This run uses the IHP SG13G2 PDK with a modified .lib file. The gates' delay, capacitance and power values were changed, so the results differ from those of the original IHP SG13G2. The other PDK files (.lef, .gds, wire RC) are unchanged.

==> src/rtl/lsu_if.sv <==
// Word-wide data-memory bus between the load/store unit (master) and data memory (slave).
// Handshake: m_req and all request fields stay stable until the cycle m_gnt=1; loads then get one m_rvalid beat.
interface lsu_if;
    logic        m_req;
    logic        m_we;
    logic [31:0] m_addr;
    logic [3:0]  m_wstrb;
    logic [31:0] m_wdata;
    logic        m_gnt;
    logic        m_rvalid;
    logic [31:0] m_rdata;

    modport master (
        output m_req, m_we, m_addr, m_wstrb, m_wdata,
        input  m_gnt, m_rvalid, m_rdata
    );

    modport slave (
        input  m_req, m_we, m_addr, m_wstrb, m_wdata,
        output m_gnt, m_rvalid, m_rdata
    );
endinterface

==> src/rtl/lsu.sv <==
// Single-outstanding load/store unit: lane steering, load extension, misalign/illegal/timeout reporting.
// state_o exposes the FSM state (0 IDLE, 1 REQ, 2 WAIT, 3 DONE) for debug and checkers.
module lsu #(
    parameter int TIMEOUT = 255,
    parameter int CNT_W   = 8
) (
    input  logic        clk,
    input  logic        rst,
    input  logic        start_i,
    input  logic [7:0]  mem_op_i,
    input  logic [31:0] addr_i,
    input  logic [31:0] wdata_i,
    output logic        busy_o,
    output logic        done_o,
    output logic [31:0] rdata_o,
    output logic        misalign_o,
    output logic        fault_o,
    output logic [1:0]  state_o,
    lsu_if.master       mem
);

    typedef enum logic [1:0] {
        S_IDLE = 2'd0,
        S_REQ  = 2'd1,
        S_WAIT = 2'd2,
        S_DONE = 2'd3
    } state_e;

    state_e             state_q, state_d;
    logic [CNT_W-1:0]   cnt_q, cnt_d;
    logic [7:0]         op_q, op_d;
    logic [31:0]        addr_q, addr_d;
    logic [31:0]        wdata_q, wdata_d;
    logic [31:0]        rdata_q, rdata_d;
    logic               misalign_q, misalign_d;
    logic               fault_q, fault_d;

    logic               op_onehot;
    logic               in_misalign;
    logic               is_store;
    logic               timeout_hit;
    logic [1:0]         off;
    logic [31:0]        shifted;
    logic [31:0]        load_ext;
    logic [3:0]         strb;
    logic [31:0]        lane_wdata;

    // Zero is filtered out before this is consulted, so "no two bits set" means one-hot here.
    assign op_onehot   = (mem_op_i & (mem_op_i - 8'd1)) == 8'd0;
    assign in_misalign = ((mem_op_i[1] | mem_op_i[4] | mem_op_i[6]) & addr_i[0]) |
                         ((mem_op_i[2] | mem_op_i[7]) & (addr_i[1:0] != 2'b00));
    assign is_store    = |op_q[7:5];
    assign timeout_hit = cnt_q == CNT_W'(TIMEOUT - 1);
    assign off         = addr_q[1:0];
    assign shifted     = mem.m_rdata >> {off, 3'b000};

    always_comb begin
        load_ext = 32'd0;
        if (op_q[0])      load_ext = {{24{shifted[7]}}, shifted[7:0]};
        else if (op_q[3]) load_ext = {24'd0, shifted[7:0]};
        else if (op_q[1]) load_ext = {{16{shifted[15]}}, shifted[15:0]};
        else if (op_q[4]) load_ext = {16'd0, shifted[15:0]};
        else if (op_q[2]) load_ext = shifted;
    end

    always_comb begin
        strb       = 4'b0000;
        lane_wdata = 32'd0;
        if (op_q[5]) begin
            strb       = 4'b0001 << off;
            lane_wdata = {4{wdata_q[7:0]}};
        end else if (op_q[6]) begin
            strb       = 4'b0011 << off;
            lane_wdata = {2{wdata_q[15:0]}};
        end else if (op_q[7]) begin
            strb       = 4'b1111;
            lane_wdata = wdata_q;
        end
    end

    always_ff @(posedge clk) begin
        if (rst) begin
            state_q    <= S_IDLE;
            cnt_q      <= '0;
            op_q       <= 8'd0;
            addr_q     <= 32'd0;
            wdata_q    <= 32'd0;
            rdata_q    <= 32'd0;
            misalign_q <= 1'b0;
            fault_q    <= 1'b0;
        end else begin
            state_q    <= state_d;
            cnt_q      <= cnt_d;
            op_q       <= op_d;
            addr_q     <= addr_d;
            wdata_q    <= wdata_d;
            rdata_q    <= rdata_d;
            misalign_q <= misalign_d;
            fault_q    <= fault_d;
        end
    end

    always_comb begin
        state_d    = state_q;
        cnt_d      = cnt_q;
        op_d       = op_q;
        addr_d     = addr_q;
        wdata_d    = wdata_q;
        rdata_d    = rdata_q;
        misalign_d = misalign_q;
        fault_d    = fault_q;
        case (state_q)
            S_IDLE: begin
                if (start_i && (mem_op_i != 8'd0)) begin
                    op_d       = mem_op_i;
                    addr_d     = addr_i;
                    wdata_d    = wdata_i;
                    cnt_d      = '0;
                    misalign_d = 1'b0;
                    fault_d    = 1'b0;
                    if (!op_onehot) begin
                        fault_d = 1'b1;
                        state_d = S_DONE;
                    end else if (in_misalign) begin
                        misalign_d = 1'b1;
                        state_d    = S_DONE;
                    end else begin
                        state_d = S_REQ;
                    end
                end
            end
            // A grant or response in the timeout cycle still completes normally.
            S_REQ: begin
                cnt_d = cnt_q + CNT_W'(1);
                if (mem.m_gnt) begin
                    state_d = is_store ? S_DONE : S_WAIT;
                end else if (timeout_hit) begin
                    fault_d = 1'b1;
                    state_d = S_DONE;
                end
            end
            S_WAIT: begin
                cnt_d = cnt_q + CNT_W'(1);
                if (mem.m_rvalid) begin
                    rdata_d = load_ext;
                    state_d = S_DONE;
                end else if (timeout_hit) begin
                    fault_d = 1'b1;
                    state_d = S_DONE;
                end
            end
            S_DONE: state_d = S_IDLE;
            default: state_d = S_IDLE;
        endcase
    end

    assign busy_o     = state_q != S_IDLE;
    assign done_o     = state_q == S_DONE;
    assign misalign_o = done_o & misalign_q;
    assign fault_o    = done_o & fault_q;
    assign rdata_o    = rdata_q;
    assign state_o    = state_q;

    assign mem.m_req   = state_q == S_REQ;
    assign mem.m_we    = mem.m_req & is_store;
    assign mem.m_addr  = mem.m_req ? {addr_q[31:2], 2'b00} : 32'd0;
    assign mem.m_wstrb = mem.m_req ? strb : 4'b0000;
    assign mem.m_wdata = mem.m_req ? lane_wdata : 32'd0;

endmodule

==> src/flat_wrapper.sv <==
// flat-port wrapper written by rule: the top's interface ports become plain ports
module lsu_flat 
#(
    parameter int TIMEOUT = 255,
    parameter int CNT_W   = 8
)
  (clk, rst, start_i, mem_op_i, addr_i, wdata_i, busy_o, done_o, rdata_o, misalign_o, fault_o, state_o, mem_m_req, mem_m_we, mem_m_addr, mem_m_wstrb, mem_m_wdata, mem_m_gnt, mem_m_rvalid, mem_m_rdata);
  lsu_if mem_i ();
  input  logic clk;
  input  logic rst;
  input  logic start_i;
  input  logic [7:0] mem_op_i;
  input  logic [31:0] addr_i;
  input  logic [31:0] wdata_i;
  output logic busy_o;
  output logic done_o;
  output logic [31:0] rdata_o;
  output logic misalign_o;
  output logic fault_o;
  output logic [1:0] state_o;
  output wire logic [$bits(mem_i.m_req)-1:0] mem_m_req;
  output wire logic [$bits(mem_i.m_we)-1:0] mem_m_we;
  output wire logic [$bits(mem_i.m_addr)-1:0] mem_m_addr;
  output wire logic [$bits(mem_i.m_wstrb)-1:0] mem_m_wstrb;
  output wire logic [$bits(mem_i.m_wdata)-1:0] mem_m_wdata;
  input wire logic [$bits(mem_i.m_gnt)-1:0] mem_m_gnt;
  input wire logic [$bits(mem_i.m_rvalid)-1:0] mem_m_rvalid;
  input wire logic [$bits(mem_i.m_rdata)-1:0] mem_m_rdata;
  assign mem_m_req = mem_i.m_req;
  assign mem_m_we = mem_i.m_we;
  assign mem_m_addr = mem_i.m_addr;
  assign mem_m_wstrb = mem_i.m_wstrb;
  assign mem_m_wdata = mem_i.m_wdata;
  assign mem_i.m_gnt = mem_m_gnt;
  assign mem_i.m_rvalid = mem_m_rvalid;
  assign mem_i.m_rdata = mem_m_rdata;
  lsu #(.TIMEOUT(TIMEOUT), .CNT_W(CNT_W)) u_core (.clk(clk), .rst(rst), .start_i(start_i), .mem_op_i(mem_op_i), .addr_i(addr_i), .wdata_i(wdata_i), .busy_o(busy_o), .done_o(done_o), .rdata_o(rdata_o), .misalign_o(misalign_o), .fault_o(fault_o), .state_o(state_o), .mem(mem_i));
endmodule
==> config.mk <==
export PLATFORM = ihp-sg13g2
export DESIGN_NAME = lsu_flat
export DESIGN_NICKNAME = d
export VERILOG_FILES = /design/src/rtl/lsu_if.sv /design/src/rtl/lsu.sv /design/src/flat_wrapper.sv
export SDC_FILE = /design/constraint.sdc
export NUM_CORES = 1
export LEC_CHECK = 0
export BUFFER_PORTS_ARGS = -buffer_cell sg13g2_buf_2
export CAP_MARGIN = 20
export CORE_MARGIN = 20
export CORE_UTILIZATION = 45
export DETAILED_ROUTE_END_ITERATION = 6
export LIB_FILES = /design/modified/sg13g2_stdcell_typ_1p20V_25C.lib
export PLACE_DENSITY = 0.73
export SYNTH_ARGS = -nofsm -noshare
export SYNTH_HDL_FRONTEND = slang
export SYNTH_SLANG_ARGS = --single-unit
==> constraint.sdc <==
create_clock -name clk -period 1.5 [get_ports clk]
set_clock_uncertainty 0.15 [all_clocks]
set_input_delay 0 -clock clk [delete_from_list [all_inputs] [get_ports clk]]
set_output_delay 0 -clock clk [all_outputs]
set_load 0.005 [all_outputs]
==> ihp-sg13g2_excerpts/config.mk <==
# From ihp-sg13g2/config.mk (excerpt)
# A value set with ?= is a default, which the design's own settings replace.
export DONT_USE_CELLS += \
sg13g2_lgcp_1 \
sg13g2_sighold \
sg13g2_slgcp_1 \
sg13g2_dfrbp_2
export IO_PLACER_V ?= Metal2
export IO_PLACER_H ?= Metal3
export CORE_MARGIN ?= 17.5
export PLACE_DENSITY ?= 0.65
export MIN_ROUTING_LAYER    ?= Metal2
export MAX_ROUTING_LAYER    ?= Metal5
==> ihp-sg13g2_excerpts/tech.lef <==
# From ihp-sg13g2/lef/sg13g2_tech.lef (excerpt)
LAYER Metal2
  TYPE ROUTING ;
  DIRECTION VERTICAL ;
  PITCH 0.48 ;
  WIDTH 0.20 ;
END Metal2
LAYER Metal3
  TYPE ROUTING ;
  DIRECTION HORIZONTAL ;
  PITCH 0.42 ;
  WIDTH 0.20 ;
END Metal3
LAYER Metal4
  TYPE ROUTING ;
  DIRECTION VERTICAL ;
  PITCH 0.48 ;
  WIDTH 0.20 ;
END Metal4
LAYER Metal5
  TYPE ROUTING ;
  DIRECTION HORIZONTAL ;
  PITCH 0.42 ;
  WIDTH 0.20 ;
END Metal5
# From ihp-sg13g2/lef/sg13g2_stdcell.lef (excerpt)
SITE CoreSite
  CLASS CORE ;
  SIZE 0.48 BY 3.78 ;
END CoreSite
==> ihp-sg13g2_excerpts/setRC.tcl <==
# From ihp-sg13g2/setRC.tcl (excerpt)
# Resistance in kohm and capacitance in pF, per um of wire. Final timing uses extracted values instead.
set_layer_rc -layer Metal2 -resistance 2.53519E-03 -capacitance 1.69121E-04
set_layer_rc -layer Metal3 -resistance 1.54329E-03 -capacitance 1.82832E-04
set_layer_rc -layer Metal4 -resistance 6.31424E-04 -capacitance 1.66454E-04
set_layer_rc -layer Metal5 -resistance 6.84051E-04 -capacitance 8.57431E-05
set_wire_rc -signal -resistance 2.07259E-03 -capacitance 1.73072E-04
set_wire_rc -clock -resistance 2.48603E-03 -capacitance 1.44812E-04
==> ihp-sg13g2_excerpts/modified/cells.lib <==
/* Modified .lib (not the original IHP SG13G2 values) */
/* An excerpt, not the whole library; the values are the modified ones that the flow read. It holds,
   for a selection of cell families, the type with the most total area after synthesis of the first
   run. It also covers part of the worst setup path after synthesis of the first run. Some of that
   path's arcs have their delay table, with only the index points near the path's slews and loads.
   The other tables are samples, cut to their first index points. Other cells, attributes and tables
   are omitted. */
/* /design/modified/sg13g2_stdcell_typ_1p20V_25C.lib (modified) */
library (sg13g2_stdcell_typ_1p20V_25C) {
  delay_model : table_lookup;
  capacitive_load_unit (1,pf);
  leakage_power_unit : "1pW";
  time_unit : "1ns";
  voltage_unit : "1V";
  nom_voltage : 1.2;
  power_lut_template (POWER_7x7ds1) {
    variable_1 : input_transition_time;
    variable_2 : total_output_net_capacitance;
  }
  lu_table_template (TIMING_DELAY_7x7ds1) {
    variable_1 : input_net_transition;
    variable_2 : total_output_net_capacitance;
  }
  power_lut_template (passive_POWER_7x1ds1) {
    variable_1 : input_transition_time;
  }
  cell (sg13g2_a21oi_1) {
    area : 9.072;
    cell_leakage_power : 73.2653;
    pin (Y) {
      direction : "output";
      function : "!((A1*A2)+B1)";
      max_capacitance : 0.3;
      internal_power () {
        related_pin : "B1";
        rise_power (POWER_7x7ds1) {
          index_1 ("0.0186, 0.0966, 0.174");
          index_2 ("0.001, 0.0234, 0.039");
          values ( \
            "0.00242526, 0.00290915, 0.00286451", \
            "0.00236097, 0.00264001, 0.00269195", \
            "0.00252751, 0.00255723, 0.00262158" \
          );
        }
      }
    }
    pin (A1) {
      direction : "input";
      capacitance : 0.00283308;
    }
    pin (A2) {
      direction : "input";
      capacitance : 0.00286652;
    }
    pin (B1) {
      direction : "input";
      capacitance : 0.00270559;
    }
  }
  cell (sg13g2_a21oi_2) {
    area : 14.5152;
    pin (Y) {
      direction : "output";
      function : "!((A1*A2)+B1)";
      max_capacitance : 0.6;
      timing () {
        related_pin : "A2";
        timing_sense : negative_unate;
        timing_type : combinational;
        cell_fall (TIMING_DELAY_7x7ds1) {
          index_1 ("0.0186, 0.0966");
          index_2 ("0.001, 0.0468");
          values ( \
            "0.0578296, 0.195853", \
            "0.0975547, 0.248943" \
          );
        }
      }
    }
    pin (A1) {
      direction : "input";
      capacitance : 0.00546426;
    }
    pin (A2) {
      direction : "input";
      capacitance : 0.00571546;
    }
    pin (B1) {
      direction : "input";
      capacitance : 0.0053017;
    }
  }
  cell (sg13g2_and2_1) {
    area : 9.072;
    cell_leakage_power : 50.9157;
    pin (X) {
      direction : "output";
      function : "(A*B)";
      max_capacitance : 0.3;
      timing () {
        related_pin : "A";
        timing_sense : positive_unate;
        timing_type : combinational;
        cell_rise (TIMING_DELAY_7x7ds1) {
          index_1 ("0.0186, 0.0966");
          index_2 ("0.001, 0.0234");
          values ( \
            "0.0682864, 0.139134", \
            "0.101442, 0.173292" \
          );
        }
      }
    }
    pin (A) {
      direction : "input";
      capacitance : 0.00294937;
    }
    pin (B) {
      direction : "input";
      capacitance : 0.0029419;
    }
  }
  cell (sg13g2_buf_1) {
    area : 7.2576;
    cell_leakage_power : 84.9441;
    pin (X) {
      direction : "output";
      function : "A";
      max_capacitance : 0.3;
    }
    pin (A) {
      direction : "input";
      capacitance : 0.00276134;
    }
  }
  cell (sg13g2_buf_4) {
    area : 14.5152;
    pin (X) {
      direction : "output";
      function : "A";
      max_capacitance : 1.2;
      timing () {
        related_pin : "A";
        timing_sense : positive_unate;
        timing_type : combinational;
        cell_fall (TIMING_DELAY_7x7ds1) {
          index_1 ("0.0186, 0.0966");
          index_2 ("0.001, 0.0936");
          values ( \
            "0.0711868, 0.144376", \
            "0.113823, 0.188163" \
          );
        }
      }
    }
    pin (A) {
      direction : "input";
      capacitance : 0.00451662;
    }
  }
  cell (sg13g2_dfrbpq_1) {
    area : 48.9888;
    cell_leakage_power : 204.206;
    pin (Q) {
      direction : "output";
      function : "IQ";
      max_capacitance : 0.3;
      timing () {
        related_pin : "CLK";
        timing_sense : non_unate;
        timing_type : rising_edge;
        cell_fall (TIMING_DELAY_7x7ds1) {
          index_1 ("0.0186, 0.0966");
          index_2 ("0.001, 0.0234");
          values ( \
            "0.178971, 0.242577", \
            "0.222597, 0.286349" \
          );
        }
      }
    }
    pin (CLK) {
      direction : "input";
      capacitance : 0.00384986;
      internal_power () {
        rise_power (passive_POWER_7x1ds1) {
          index_1 ("0.0186, 0.0966, 0.174");
          values ( \
            "0.0204366, 0.0197219, 0.0197708" \
          );
        }
      }
    }
    pin (D) {
      direction : "input";
      capacitance : 0.00197327;
    }
    pin (RESET_B) {
      direction : "input";
      capacitance : 0.00707046;
    }
    ff (IQ,IQN) {
      clear : "RESET_B'";
      clocked_on : "CLK";
      next_state : "D";
    }
  }
  cell (sg13g2_inv_1) {
    area : 5.4432;
    cell_leakage_power : 44.1022;
    pin (Y) {
      direction : "output";
      function : "!(A)";
      max_capacitance : 0.3;
      timing () {
        related_pin : "A";
        timing_sense : negative_unate;
        timing_type : combinational;
        cell_fall (TIMING_DELAY_7x7ds1) {
          index_1 ("0.0966, 0.174");
          index_2 ("0.001, 0.0234");
          values ( \
            "0.0412716, 0.122564", \
            "0.0524231, 0.157971" \
          );
        }
      }
    }
    pin (A) {
      direction : "input";
      capacitance : 0.00275275;
    }
  }
  cell (sg13g2_mux2_1) {
    area : 18.144;
    cell_leakage_power : 91.1454;
    pin (X) {
      direction : "output";
      function : "(!S*A0)+(S*A1)";
      max_capacitance : 0.3;
      timing () {
        related_pin : "A0";
        timing_sense : positive_unate;
        timing_type : combinational;
        cell_rise (TIMING_DELAY_7x7ds1) {
          index_1 ("0.0186, 0.0966");
          index_2 ("0.001, 0.0234");
          values ( \
            "0.0972031, 0.184091", \
            "0.140898, 0.228195" \
          );
        }
      }
    }
    pin (A0) {
      direction : "input";
      capacitance : 0.00278055;
    }
    pin (A1) {
      direction : "input";
      capacitance : 0.00288461;
    }
    pin (S) {
      direction : "input";
      capacitance : 0.00505031;
    }
  }
  cell (sg13g2_nand2_1) {
    area : 7.2576;
    cell_leakage_power : 62.5591;
    pin (Y) {
      direction : "output";
      function : "!(A*B)";
      max_capacitance : 0.3;
      internal_power () {
        related_pin : "B";
        rise_power (POWER_7x7ds1) {
          index_1 ("0.0186, 0.0966, 0.174");
          index_2 ("0.001, 0.0234");
          values ( \
            "0.00276214, 0.00297105", \
            "0.00254612, 0.00277829", \
            "0.00271086, 0.00269097" \
          );
        }
      }
    }
    pin (A) {
      direction : "input";
      capacitance : 0.00337654;
    }
    pin (B) {
      direction : "input";
      capacitance : 0.0034844;
    }
  }
  cell (sg13g2_nand2_2) {
    area : 10.8864;
    pin (Y) {
      direction : "output";
      function : "!(A*B)";
      max_capacitance : 0.6;
      timing () {
        related_pin : "B";
        timing_sense : negative_unate;
        timing_type : combinational;
        cell_rise (TIMING_DELAY_7x7ds1) {
          index_1 ("0.0186, 0.0966");
          index_2 ("0.001, 0.0468");
          values ( \
            "0.0228898, 0.084002", \
            "0.0453586, 0.124159" \
          );
        }
      }
    }
    pin (A) {
      direction : "input";
      capacitance : 0.0065422;
    }
    pin (B) {
      direction : "input";
      capacitance : 0.00668436;
    }
  }
  cell (sg13g2_nor2_1) {
    area : 7.2576;
    cell_leakage_power : 55.5587;
    pin (Y) {
      direction : "output";
      function : "!(A+B)";
      max_capacitance : 0.3;
    }
    pin (A) {
      direction : "input";
      capacitance : 0.00288865;
    }
    pin (B) {
      direction : "input";
      capacitance : 0.00277311;
    }
  }
  cell (sg13g2_nor2_2) {
    area : 10.8864;
    pin (Y) {
      direction : "output";
      function : "!(A+B)";
      max_capacitance : 0.3;
      timing () {
        related_pin : "A";
        timing_sense : negative_unate;
        timing_type : combinational;
        cell_rise (TIMING_DELAY_7x7ds1) {
          index_1 ("0.0186, 0.0966");
          index_2 ("0.001, 0.0234, 0.039");
          values ( \
            "0.0598798, 0.161429, 0.230371", \
            "0.0953467, 0.208085, 0.278238" \
          );
        }
      }
    }
    pin (A) {
      direction : "input";
      capacitance : 0.00551315;
    }
    pin (B) {
      direction : "input";
      capacitance : 0.0053241;
    }
  }
  cell (sg13g2_o21ai_1) {
    area : 9.072;
    cell_leakage_power : 46.8568;
    pin (Y) {
      direction : "output";
      function : "!((A1+A2)*B1)";
      max_capacitance : 0.3;
      timing () {
        related_pin : "A1";
        timing_sense : negative_unate;
        timing_type : combinational;
        cell_rise (TIMING_DELAY_7x7ds1) {
          index_1 ("0.0186, 0.0966");
          index_2 ("0.001, 0.0234");
          values ( \
            "0.0661731, 0.221391", \
            "0.0943948, 0.253472" \
          );
        }
      }
    }
    pin (A1) {
      direction : "input";
      capacitance : 0.0034727;
    }
    pin (A2) {
      direction : "input";
      capacitance : 0.00344082;
    }
    pin (B1) {
      direction : "input";
      capacitance : 0.00330592;
    }
  }
  cell (sg13g2_or2_1) {
    area : 9.072;
    cell_leakage_power : 93.0649;
    pin (X) {
      direction : "output";
      function : "(A+B)";
      max_capacitance : 0.3;
    }
    pin (A) {
      direction : "input";
      capacitance : 0.00239469;
    }
    pin (B) {
      direction : "input";
      capacitance : 0.00222821;
    }
  }
  cell (sg13g2_or2_2) {
    area : 10.8864;
    pin (X) {
      direction : "output";
      function : "(A+B)";
      max_capacitance : 0.6;
      timing () {
        related_pin : "A";
        timing_sense : positive_unate;
        timing_type : combinational;
        cell_fall (TIMING_DELAY_7x7ds1) {
          index_1 ("0.0186, 0.0966, 0.174");
          index_2 ("0.001, 0.0468");
          values ( \
            "0.212201, 0.350272", \
            "0.266156, 0.405145", \
            "0.307843, 0.448731" \
          );
        }
      }
    }
    pin (A) {
      direction : "input";
      capacitance : 0.00238241;
    }
    pin (B) {
      direction : "input";
      capacitance : 0.00221512;
    }
  }
  cell (sg13g2_tiehi) {
    area : 7.2576;
    cell_leakage_power : 22.0651;
    pin (L_HI) {
      direction : "output";
      function : "1";
    }
  }
  cell (sg13g2_xnor2_1) {
    area : 14.5152;
    cell_leakage_power : 118.808;
    pin (Y) {
      direction : "output";
      function : "!(A^B)";
      max_capacitance : 0.3;
      timing () {
        related_pin : "A";
        timing_sense : non_unate;
        timing_type : combinational;
        cell_rise (TIMING_DELAY_7x7ds1) {
          index_1 ("0.0186, 0.0966");
          index_2 ("0.001, 0.0234, 0.039");
          values ( \
            "0.0603797, 0.206921, 0.306745", \
            "0.090951, 0.242627, 0.342856" \
          );
        }
      }
    }
    pin (A) {
      direction : "input";
      capacitance : 0.0069148;
    }
    pin (B) {
      direction : "input";
      capacitance : 0.00625862;
    }
  }
}
(results with the modified .lib)
# The excerpt's cells in the synthesized netlist of the first run
# synth_cells_by_type
cell_type	n	area_um2
dfrbpq_1	116	5682.7
nand2_1	135	979.8
a21oi_1	82	743.9
a21oi_2	42	609.6
nand2_2	40	435.5
and2_1	46	417.3
mux2_1	18	326.6
buf_1	39	283.0
nor2_1	33	239.5
o21ai_1	21	190.5
inv_1	34	185.1
or2_1	13	117.9
buf_4	6	87.1
nor2_2	3	32.7
xnor2_1	1	14.5
or2_2	1	10.9
tiehi	1	7.3
other types (20)	176	2195.7
all cells	807	12559.6

# Worst setup path after synthesis of the first run, arc by arc
# No wires, ideal clock.
# synth_launch
kind	reg-to-reg
launch_clock_arrival_ns	0.0000
# synth_path_arcs
cell_type	arc	edges	input_transition_ns	load_cap_pF	cell_delay_ns
dfrbpq_1	CLK -> Q	rise -> fall	0.0000	0.0093	0.1922
buf_4	A -> X	fall -> fall	0.0445	0.0389	0.1155
nor2_2	A -> Y	fall -> rise	0.0508	0.0109	0.1216
inv_1	A -> Y	rise -> fall	0.1024	0.0130	0.0864
or2_2	A -> X	fall -> fall	0.0627	0.0103	0.2708
buf_8	A -> X	fall -> fall	0.0776	0.0513	0.1244
buf_16	A -> X	fall -> fall	0.0413	0.1020	0.1049
buf_16	A -> X	fall -> fall	0.0404	0.0640	0.0966
nand2_2	B -> Y	fall -> rise	0.0325	0.0058	0.0336
a21oi_2	A2 -> Y	rise -> fall	0.0318	0.0020	0.0676
# synth_capture
arrival_ns	1.2135
required_ns	1.1847
path_slack_ns	-0.0288

(results with the modified .lib)
==> results of run 1 <==
## routing by layer
metal,routed length [um],up-vias
Metal5,0,-
Metal4,2820,0
Metal3,15500,379
Metal2,22000,3842
Metal1,-,3967
## synth_stat cells (all sizes together)
cell / instances
nand2: 175
a21oi: 124
dfrbpq: 116
buf: 71
and2: 46
a22oi: 40
nor2: 36
inv: 35
a221oi: 26
nand3: 25
nand2b: 21
o21ai: 21
mux2: 18
or2: 14
nor2b: 12
nor3: 7
nor4: 6
a21o: 4
nand3b: 4
or3: 1
or4: 1
tiehi: 1
tielo: 1
xnor2: 1
xor2: 1
## power groups by stage
stage               Combinational [mW]  Clock (mW)  Sequential, mW
CTS                               1.95        5.52            8.43
finish                            2.40        5.51            8.45
floorplan                        0.991           0            8.45
global placement                  1.45           0            8.49
detailed placement                1.47           0            8.49
global route                      2.53        5.70            8.46
## critical path, stage by stage, from the launching register on
cell and delay (ps):
dfrbpq_2 270, or2_1 210, buf_2 140, buf_8 110, nand2_2 70, a21oi_2 130, buf_2 120
## timing repair
action / in CTS / in global routing
pin swaps: 100 / 132
setup endpoints to repair: 138 / 179
hold buffers: 105 / 1
gates cloned: 0 / 0
endpoints found under the hold margin: 109 / 1
resized for setup: 114 / 189
setup buffers: 34 / 31
## cell families (layout without fill, tap and decap cells)
| group | count (synthesis) | after routing | share of synthesized area |
|---|---|---|---|
| AO/OA/AOI/OAI | 215 | 215 | 0.192 |
| XOR/XNOR | 2 | 2 | 0.00231 |
| buffers and inverters | 106 | 618 | 0.0878 |
| flip-flops | 116 | 116 | 0.452 |
| multiplexers | 18 | 18 | 0.0260 |
| other | 2 | 118 | 0.00116 |
| AND/OR/NAND/NOR | 348 | 348 | 0.239 |
## per-stage QoR
| stage | instance area, sq um | util | worst slack, ps | hold WS (ps) | total power, mW |
|---|---|---|---|---|---|
| 2_1_floorplan | 13400 | - | 5.59 | -14.0 | 9.44 |
| 3_3_place_gp | 15900 | 0.586 | -167 | 61.8 | 9.94 |
| 3_5_place_dp | 15900 | 0.586 | -211 | 63.7 | 9.96 |
| 4_1_cts | 20200 | 0.746 | -118 | 6.56 | 15.9 |
| 5_1_grt | 21600 | 0.799 | -268 | 12.5 | 16.7 |
| 6_report | 21600 | 0.799 | -175 | 36.6 | 16.4 |
## layout make-up
class | instances | share of cell area
clock buffer | 61 | 0.0776
multi-input combinational | 583 | 0.297
timing repair buffer | 522 | 0.313
inverter | 35 | 0.0101
tie | 118 | 0.0396
sequential | 116 | 0.264
## worst max path at each step
stage                          to  cells past startpoint  slack (ps)
4_1_cts            mem_m_wstrb[1]                      6        -120
2_1_floorplan      u_core.op_q[4]                      9           6
3_5_place_dp   u_core.rdata_o[11]                      5        -210
5_1_grt           mem_m_wdata[23]                      6        -270
3_3_place_gp    u_core.rdata_o[8]                      5        -170
6_report          mem_m_wdata[23]                      6        -170
## registers in the layout (all words and copies together) (netlist names)
register and cells:
u_core.op_q 8, u_core.fault_q 1, u_core.addr_q 32, u_core.state_o 2, u_core.rdata_o 32, u_core.cnt_q 8, u_core.misalign_q 1, u_core.wdata_q 32
==> metrics.md, run 1 <==
| Metric | Value |
|---|---|
| Outcome | `complete, but fails checks` |
| Failing checks | `fanout limit, setup timing` |
| TritonCTS buffer count | `49` |
| N_diodes | `0` |
| GPL Wtd Cong | `0.521` |
| FF/Latch Area | `5700 sq um` |
| Setup crit start kind | `register` |
| # rows | `43` |
| Initial DRC Count | `568` |
| Largest cells by area after synthesis | `dfrbpq_1 45%, nand2_1 7.8%, a21oi_1 5.9%, a21oi_2 4.9%, nand2_2 3.5%` |
| Mapped Area | `12600 sq um` |
| Min-Delay Path Class | `in2reg` |
| Maximum root-to-sink buffer count | `3` |
| Multi-input logic area | `6420 sq um` |
| Slew HR | `0.906` |
| Number of global-route vias before repair | `7626` |
| Global routing's busiest layer | `Metal2` |
| GR Util Metal3 | `0.158` |
| Sequential share of the synthesized area | `0.452` |
| Num ports | `217` |
| Grt Metal2 use | `0.301` |
| R2R depth | `7` |
| Clock Latency Late Sink | `470 ps` |
| Critical path arrival | `1520 ps` |
| Max FO, Critical Path | `7` |
| H-tree depth | `5` |
| Well Taps | `0` |
| Chip height | `207 um` |
| Crit path kind | `reg2out` |
| Fin crit period | `1670 ps` |
| Seq pwr share | `0.516` |
| Most frequent cells in the layout | `253 x buf_2, 116 x tiehi, 106 x a21oi_2` |
| Core area | `27100 sq um` |
| Combinational share of power | `0.147` |
| Total GRT Usage | `0.113` |
| Most common cell after layout, fill and taps aside | `buf_2` |
| Switching power total | `2.70 mW` |
| Pins Over Slew Limit | `0` |
| Seq cells post-synth | `116` |
| Die Area | `42900 sq um` |
| Critical Path End Type | `primary output` |
| Final Worst Setup Slack | `-175 ps` |
| Clk pwr share | `0.337` |
| Fmax | `0.597 GHz` |
| Input/output buffers | `214` |
| Post-Layout Cell Count | `1435` |
| CTS Sinks | `116` |
| Detail Route Antenna Nets | `0` |
| Hold Path Stages | `7` |
| Max-fanout violation count | `1` |
| Setup violators final | `136` |
| CP required | `1350 ps` |
| DRT Pass-1 Iters | `5` |
| Nets@finish | `1534` |
| Via count | `8188` |
| Vias/cell | `5.71` |
| Initial core utilization | `0.464` |
| Max-cap violation count | `0` |
| Net Sw Frac | `0.165` |
| Wire length of the first global-routing pass | `54500 um` |
| Min-Delay Startpoint | `mem_m_rdata[9]` |
| Share of post-route cells with drive strength above 1 | `0.442` |
| Hpwl dp | `26300 um` |
| Worst Tran Pin Value | `236 ps` |
| WL/cell | `28.1 um` |
| Worst vdd ir | `0.0122 V` |
| Crit. Startpoint | `u_core.op_q[6]` |
| DRC Markers | `0` |
| Reg2Reg Capture Point | `u_core.rdata_o[23]` |
| Largest area contributor in the netlist | `dfrbpq_1` |
| P_leak | `329 nW` |
| Area growth syn-to-layout | `72.2%` |
| Routed WL | `40300 um` |
| # fillers | `983` |
| Post-Synthesis Cells | `807` |
| Clock Pin Slew Worst Setup and Hold Paths | `30 ps` |
| Initial antenna violation count | `0` |
| Endpoints failing hold | `0` |
| Largest net degree at the start of global routing | `17` |
| Metal4 GRT Util | `0.0116` |
| CTS Root Cell | `buf_8` |
| End of the worst hold path | `u_core.rdata_o[1]` |
| Synth Warn # | `1` |
| Syn_area_per_cell | `15.6 sq um` |
| Grt ovf | `0` |
| Library cells used by synthesis | `37` |
| Placed insts | `1213` |
| Top-area cell type share of the netlist area | `0.452` |
| Critical R2R Launch | `u_core.addr_q[1]` |
| Internal power | `13.7 mW` |
| CTS tree | `built` |
| Reg2Reg Setup Slack | `-140 ps` |
| Final period util | `1.12` |
| Die Wd | `207 um` |
| Pwr/cell area | `756 nW/um^2` |
| Fin Setup TNS | `-9330 ps` |
| Unrepaired setup endpoints after global routing | `true` |
(Power assumes the default switching activity.)
==> run 2, diff against run 1 <==
--- a/config.mk
+++ b/config.mk
@@ -10,8 +10,9 @@
 export CORE_MARGIN = 20
 export CORE_UTILIZATION = 45
 export DETAILED_ROUTE_END_ITERATION = 6
+export HOLD_SLACK_MARGIN = 0.03
 export LIB_FILES = /design/modified/sg13g2_stdcell_typ_1p20V_25C.lib
-export PLACE_DENSITY = 0.73
+export PLACE_DENSITY_LB_ADDON = 0.05
 export SYNTH_ARGS = -nofsm -noshare
 export SYNTH_HDL_FRONTEND = slang
 export SYNTH_SLANG_ARGS = --single-unit
(results with the modified .lib)
==> run 2 against run 1 <==
  * The run still ends with fanout limit, setup timing unresolved
  * Clock power decreased by 0.7%
  * Clock-buffer cell count did not move
  * Setup slack worse by 35 ps
  * Sequential cell count did not move
  * Non-clock buffer count increased by 34
  * Cell count is 2.4% higher
  * First-iteration DRC count is 12% lower
  * Fmax down 2.0%
  * Combinational power fell by 6%
  * Global-route usage up 0.33 points
  * Highest routed layer unchanged
  * Sequential share of layout area increased by 0.18 points
==> metrics.md, run 2 (synthesis results as in run 1) <==
| Metric | Value |
|---|---|
| Outcome | `complete, but fails checks` |
| Failing checks | `fanout limit, setup timing` |
| Initial antenna violation count | `0` |
| Area growth syn-to-layout | `70.9%` |
| Post-route cell area | `21500 sq um` |
| CTS tree | `built` |
| Final period util | `1.14` |
| Max-fanout violation count | `1` |
| Well Taps | `0` |
| Pins Over Slew Limit | `0` |
| Core area | `27100 sq um` |
| Initial DRC Count | `500` |
| Die Wd | `207 um` |
| WL/cell | `25.9 um` |
| Clock Pin Slew Worst Setup and Hold Paths | `30 ps` |
| Unrepaired setup endpoints after global routing | `true` |
| Place WS | `-184 ps` |
| Initial core utilization | `0.464` |
| Crit. Startpoint | `u_core.state_o[1]` |
| Placed insts | `1227` |
| Setup crit start kind | `register` |
| Critical Path End Type | `primary output` |
| Most common cell after layout, fill and taps aside | `buf_2` |
| Grt ovf | `0` |
| Critical R2R Launch | `u_core.state_o[0]` |
| Worst vdd ir | `0.0123 V` |
| Endpoints failing hold | `0` |
| Worst Tran Pin Value | `324 ps` |
| Routed WL | `38000 um` |
| Via count | `7874` |
| Critical path arrival | `1560 ps` |
| Input/output buffers | `214` |
| Final Worst Setup Slack | `-210 ps` |
| Most frequent cells in the layout | `244 x buf_2, 148 x dlygate4sd3_1, 135 x nand2_1` |
| CTS Root Cell | `buf_8` |
| CP required | `1350 ps` |
| Share of post-route cells with drive strength above 1 | `0.357` |
| DRT Pass-1 Iters | `5` |
| Fin crit period | `1710 ps` |
| Vias/cell | `5.36` |
| Hpwl dp | `26100 um` |
| # rows | `43` |
| TritonCTS buffer count | `49` |
| GPL Wtd Cong | `0.563` |
| Clock Latency Late Sink | `460 ps` |
| Detail Route Antenna Nets | `0` |
| Die Area | `42900 sq um` |
| Crit path kind | `reg2out` |
| P_leak | `323 nW` |
| Number of global-route vias before repair | `7873` |
| Largest net degree at the start of global routing | `17` |
| Placed instance area | `16000 sq um` |
| Min-Delay Path Class | `in2reg` |
| Nets@finish | `1568` |
| Setup violators final | `180` |
| H-tree depth | `5` |
| CTS Sinks | `116` |
| Pwr/cell area | `753 nW/um^2` |
| Max-cap violation count | `0` |
| Post-Layout Cell Count | `1469` |
| N_diodes | `0` |
| DRC Markers | `0` |
| Min-Delay Startpoint | `mem_m_rdata[11]` |
| Maximum root-to-sink buffer count | `3` |
| Total GRT Usage | `0.116` |
| Slew HR | `0.871` |
| Max FO, Critical Path | `8` |
| Fmax | `0.585 GHz` |
| Chip height | `207 um` |
| Num ports | `217` |
| Wire length of the first global-routing pass | `56300 um` |
run 2: cell count changes in the layout (fill, tap and decap cells not counted), moves of 13 or more:
cell,previous run,this run
a21oi_2,106,60
nand2_2,85,40
nand2_1,90,135
a21oi_1,18,64
buf_16,38,25
dlygate4sd3_1,105,148
run 2: worst paths after layout:
| check | end | slack [ps] | cells after the start |
|---|---|---|---|
| max | mem_m_wdata[6] | -210 | 8 |
| min | u_core.rdata_o[3] | 40 | 7 |
| max reg2reg | u_core.wdata_q[5] | -190 | 8 |
| min reg2reg | u_core.addr_q[11] | 210 | 2 |
run 2: cell type report:
cell class              count  area (sq um)
clock buffers              61          1680
fillers                  1092          5600
flip-flops and latches    116          5700
multi-input cells         583          5990
inverters                  35           214
tie cells                 118           856
repair buffers            556          7030
run 2: worst max-delay path: stages (launching register included):
cell      delay (ps)
dfrbpq_2         230
buf_8             90
nand2b_1         100
buf_8            110
a21oi_2           90
buf_2            150
buf_8            110
and2_1           110
buf_2            110
run 2: metal layers:
metal   part of all wire  track usage  wire length [um]
Metal5                 0            0                 0
Metal4             0.045      0.00272              1720
Metal3              0.41        0.169             15600
Metal2              0.54        0.310             20700
run 2: power by group:
| part | switching (mW) | internal [mW] |
|---|---|---|
| Clock | 1.52 | 3.95 |
| Combinational | 0.923 | 1.33 |
| Sequential | 0.128 | 8.31 |
| Total | 2.57 | 13.6 |
run 2: what timing repair did:
action | CTS | global route
endpoints found under the setup margin | 102 | 186
endpoints found under the hold margin | 115 | 2
setup buffers | 31 | 12
cloned | 0 | 0
pin swaps | 62 | 32
hold buffers | 146 | 2
resized for setup | 121 | 40
run 2: through the flow:
stage	utilization	setup TNS, ps	hold WS, ps	total power, mW
2_1_floorplan	-	0	-14.0	9.44
3_3_place_gp	0.592	-1380	62.7	10.0
3_5_place_dp	0.592	-5100	65.2	10.0
4_1_cts	0.781	-14210	30.7	16.1
5_1_grt	0.793	-36750	38.7	16.5
6_report	0.793	-21250	43.6	16.2
==> run 3, diff against run 2 <==
--- a/config.mk
+++ b/config.mk
@@ -8,7 +8,8 @@
 export BUFFER_PORTS_ARGS = -buffer_cell sg13g2_buf_2
 export CAP_MARGIN = 20
 export CORE_MARGIN = 20
-export CORE_UTILIZATION = 45
+export CORE_UTILIZATION = 39
+export CTS_CLUSTER_SIZE = 6
 export DETAILED_ROUTE_END_ITERATION = 6
 export HOLD_SLACK_MARGIN = 0.03
 export LIB_FILES = /design/modified/sg13g2_stdcell_typ_1p20V_25C.lib
(results with the modified .lib)
==> run 3 against run 2 <==
  * Highest routed layer is now Metal5
  * Setup slack better by 51 ps
  * Register-to-register slack better by 60 ps
  * Utilization is 8.1 points lower
  * Critical path type unchanged
  * Via count is 2.1% lower
  * Cell area is 3.3% higher
  * Cell count is 0.14% higher
  * Largest power group unchanged
  * Fmax is 3.1% higher
  * The run still ends with fanout limit, setup timing unresolved
  * Sequential cell count stayed put
  * Total power is 1.2% higher
  * Clock power hardly changed
==> metrics.md, run 3 (synthesis results as in run 1) <==
| Metric | Value |
|---|---|
| DRT Metal2 WL | `20500 um` |
| Post-route cell area | `22200 sq um` |
| Final period util | `1.11` |
| CTS Root Cell | `buf_8` |
| Via count | `7708` |
| Net Sw Frac | `0.161` |
| Endpoints failing hold | `0` |
| Number of stages on the worst setup path | `7` |
| P_leak | `408 nW` |
| DRC Markers | `0` |
| Total GRT Usage | `0.101` |
| TritonCTS buffer count | `49` |
| Wire length of the first global-routing pass | `55900 um` |
| Share of post-route cells with drive strength above 1 | `0.421` |
| Internal power | `13.7 mW` |
| N_diodes | `0` |
| Routed Metal4 length | `1130 um` |
| Critical R2R Launch | `u_core.addr_q[1]` |
| Most common cell after layout, fill and taps aside | `buf_2` |
| # fillers | `1451` |
| Final Power | `16.4 mW` |
| Largest net degree at the start of global routing | `17` |
| Crit path to | `mem_m_wdata[28]` |
| Initial DRC Count | `424` |
| Critical Path End Type | `primary output` |
| CTS Sinks | `116` |
| Setup crit start kind | `register` |
| GPL Wtd Cong | `0.590` |
| CP peak stage delay | `260 ps` |
| Placed instance area | `15900 sq um` |
| Failing checks | `fanout limit, setup timing` |
| Min-Delay Path Class | `in2reg` |
| WL/cell | `25.8 um` |
| Grt ovf | `0` |
| Metal3 routed WL | `16300 um` |
| Critical path arrival | `1510 ps` |
| CP top delay family | `buffers and inverters` |
| Maximum root-to-sink buffer count | `3` |
| Initial antenna violation count | `0` |
| Nets@finish | `1570` |
| Well Taps | `0` |
| Clock Latency Late Sink | `470 ps` |
| Core area | `31100 sq um` |
| Unrepaired setup endpoints after global routing | `true` |
| Worst vdd ir | `0.0141 V` |
| Number of global-route vias before repair | `8030` |
| Fin util | `0.713` |
| Area growth syn-to-layout | `76.6%` |
| H-tree depth | `5` |
| Routed WL | `37900 um` |
| R2R depth | `8` |
| Initial core utilization | `0.403` |
| Die Area | `48200 sq um` |
| Outcome | `complete, but fails checks` |
| Die Wd | `219 um` |
| # rows | `46` |
| Seq pwr share | `0.516` |
| Clock Pin Slew Worst Setup and Hold Paths | `30 ps` |
| Final Worst Setup Slack | `-159 ps` |
| Worst Path Buf+Inv | `3` |
| Vias/cell | `5.24` |
| Pwr/cell area | `737 nW/um^2` |
| Switching power total | `2.63 mW` |
| Max FO, Critical Path | `8` |
| DRT Pass-1 Iters | `4` |
| Cells along the critical path | `buf_2 > buf_8 > nand2_2 > a21oi_2 > a21oi_2 > nor2_2 > buf_2` |
| Critical-path top delay cell | `dfrbpq_2` |
| Reg2Reg Setup Slack | `-130 ps` |
| Reg2Reg Capture Point | `u_core.rdata_o[13]` |
| Slew HR | `0.881` |
| Pins Over Slew Limit | `0` |
| CP required | `1350 ps` |
| Clk pwr share | `0.335` |
| Crit. Startpoint | `u_core.op_q[6]` |
| Max-cap violation count | `0` |
| Combinational share of power | `0.149` |
| Hold_ws | `46.2 ps` |
| Chip height | `219 um` |
| Fin crit period | `1660 ps` |
| Place WS | `-222 ps` |
| Setup violators final | `153` |
| Worst Tran Pin Value | `298 ps` |
| Crit path kind | `reg2out` |
| Input/output buffers | `214` |
| Max-fanout violation count | `1` |
| Fmax | `0.603 GHz` |
| Most frequent cells in the layout | `245 x buf_2, 146 x dlygate4sd3_1, 116 x tiehi` |
| CTS tree | `built` |
| Hpwl dp | `26800 um` |
| Num ports | `217` |
| Detail Route Antenna Nets | `0` |
## run 3: timing repair
| item | 4_1_cts | 5_1_grt |
|---|---|---|
| hold buffers | 146 | 0 |
| setup buffers | 29 | 23 |
| pin swaps | 37 | 117 |
| setup endpoints to repair | 161 | 186 |
| resized for setup | 101 | 195 |
| endpoints found under the hold margin | 116 | 0 |
## run 3: stage by stage
stage | TNS (ps) | std cells
2_1_floorplan | 0 | 923
3_3_place_gp | -5100 | 1221
3_5_place_dp | -6530 | 1221
4_1_cts | -15640 | 1457
5_1_grt | -24860 | 1471
6_report | -9210 | 1471
## run 3: layout make-up
| class | instances | area [sq um] | area share |
|---|---|---|---|
| clock buffers | 61 | 1680 | 0.0757 |
| flip-flops and latches | 116 | 5700 | 0.257 |
| repair buffers | 558 | 7330 | 0.331 |
| inverters | 35 | 218 | 0.00982 |
| multi-input cells | 583 | 6390 | 0.288 |
| tie cells | 118 | 856 | 0.0386 |
## run 3: metal layers
layer,part of all wire,global-route usage,vias to the layer above
Metal3,0.43,0.159,167
Metal4,0.030,0.000824,2
Metal1,-,-,4045
Metal2,0.54,0.255,3494
Metal5,0.000053,0,-
## run 3: worst min-delay path by stage
stage                                     to  slack, ps  cells after the start         from
after floorplan            u_core.addr_q[13]        -10                      2   addr_i[13]
after global placement      u_core.addr_q[9]         60                      3    addr_i[9]
after detailed placement  u_core.wdata_q[16]         60                      3  wdata_i[16]
after CTS                  u_core.wdata_q[8]         30                      4   wdata_i[8]
after global routing       u_core.addr_q[26]         40                      4   addr_i[26]
final                      u_core.wdata_q[8]         50                      4   wdata_i[8]
## run 3: power by group through the flow
stage	logic (mW)	clock network [mW]	registers [mW]
global route	2.58	5.72	8.46
detailed placement	1.47	0	8.49
finish	2.43	5.48	8.44
CTS	1.94	5.53	8.43
floorplan	0.991	0	8.45
global placement	1.46	0	8.49
## run 3: worst register-to-register path, stage delays in order (launching register included)
cell and delay (ps):
dfrbpq_2 260, mux2_1 210, buf_1 100, nand2_1 50, o21ai_1 80, a21oi_2 150, buf_2 150, buf_2 100
a221oi_1 200
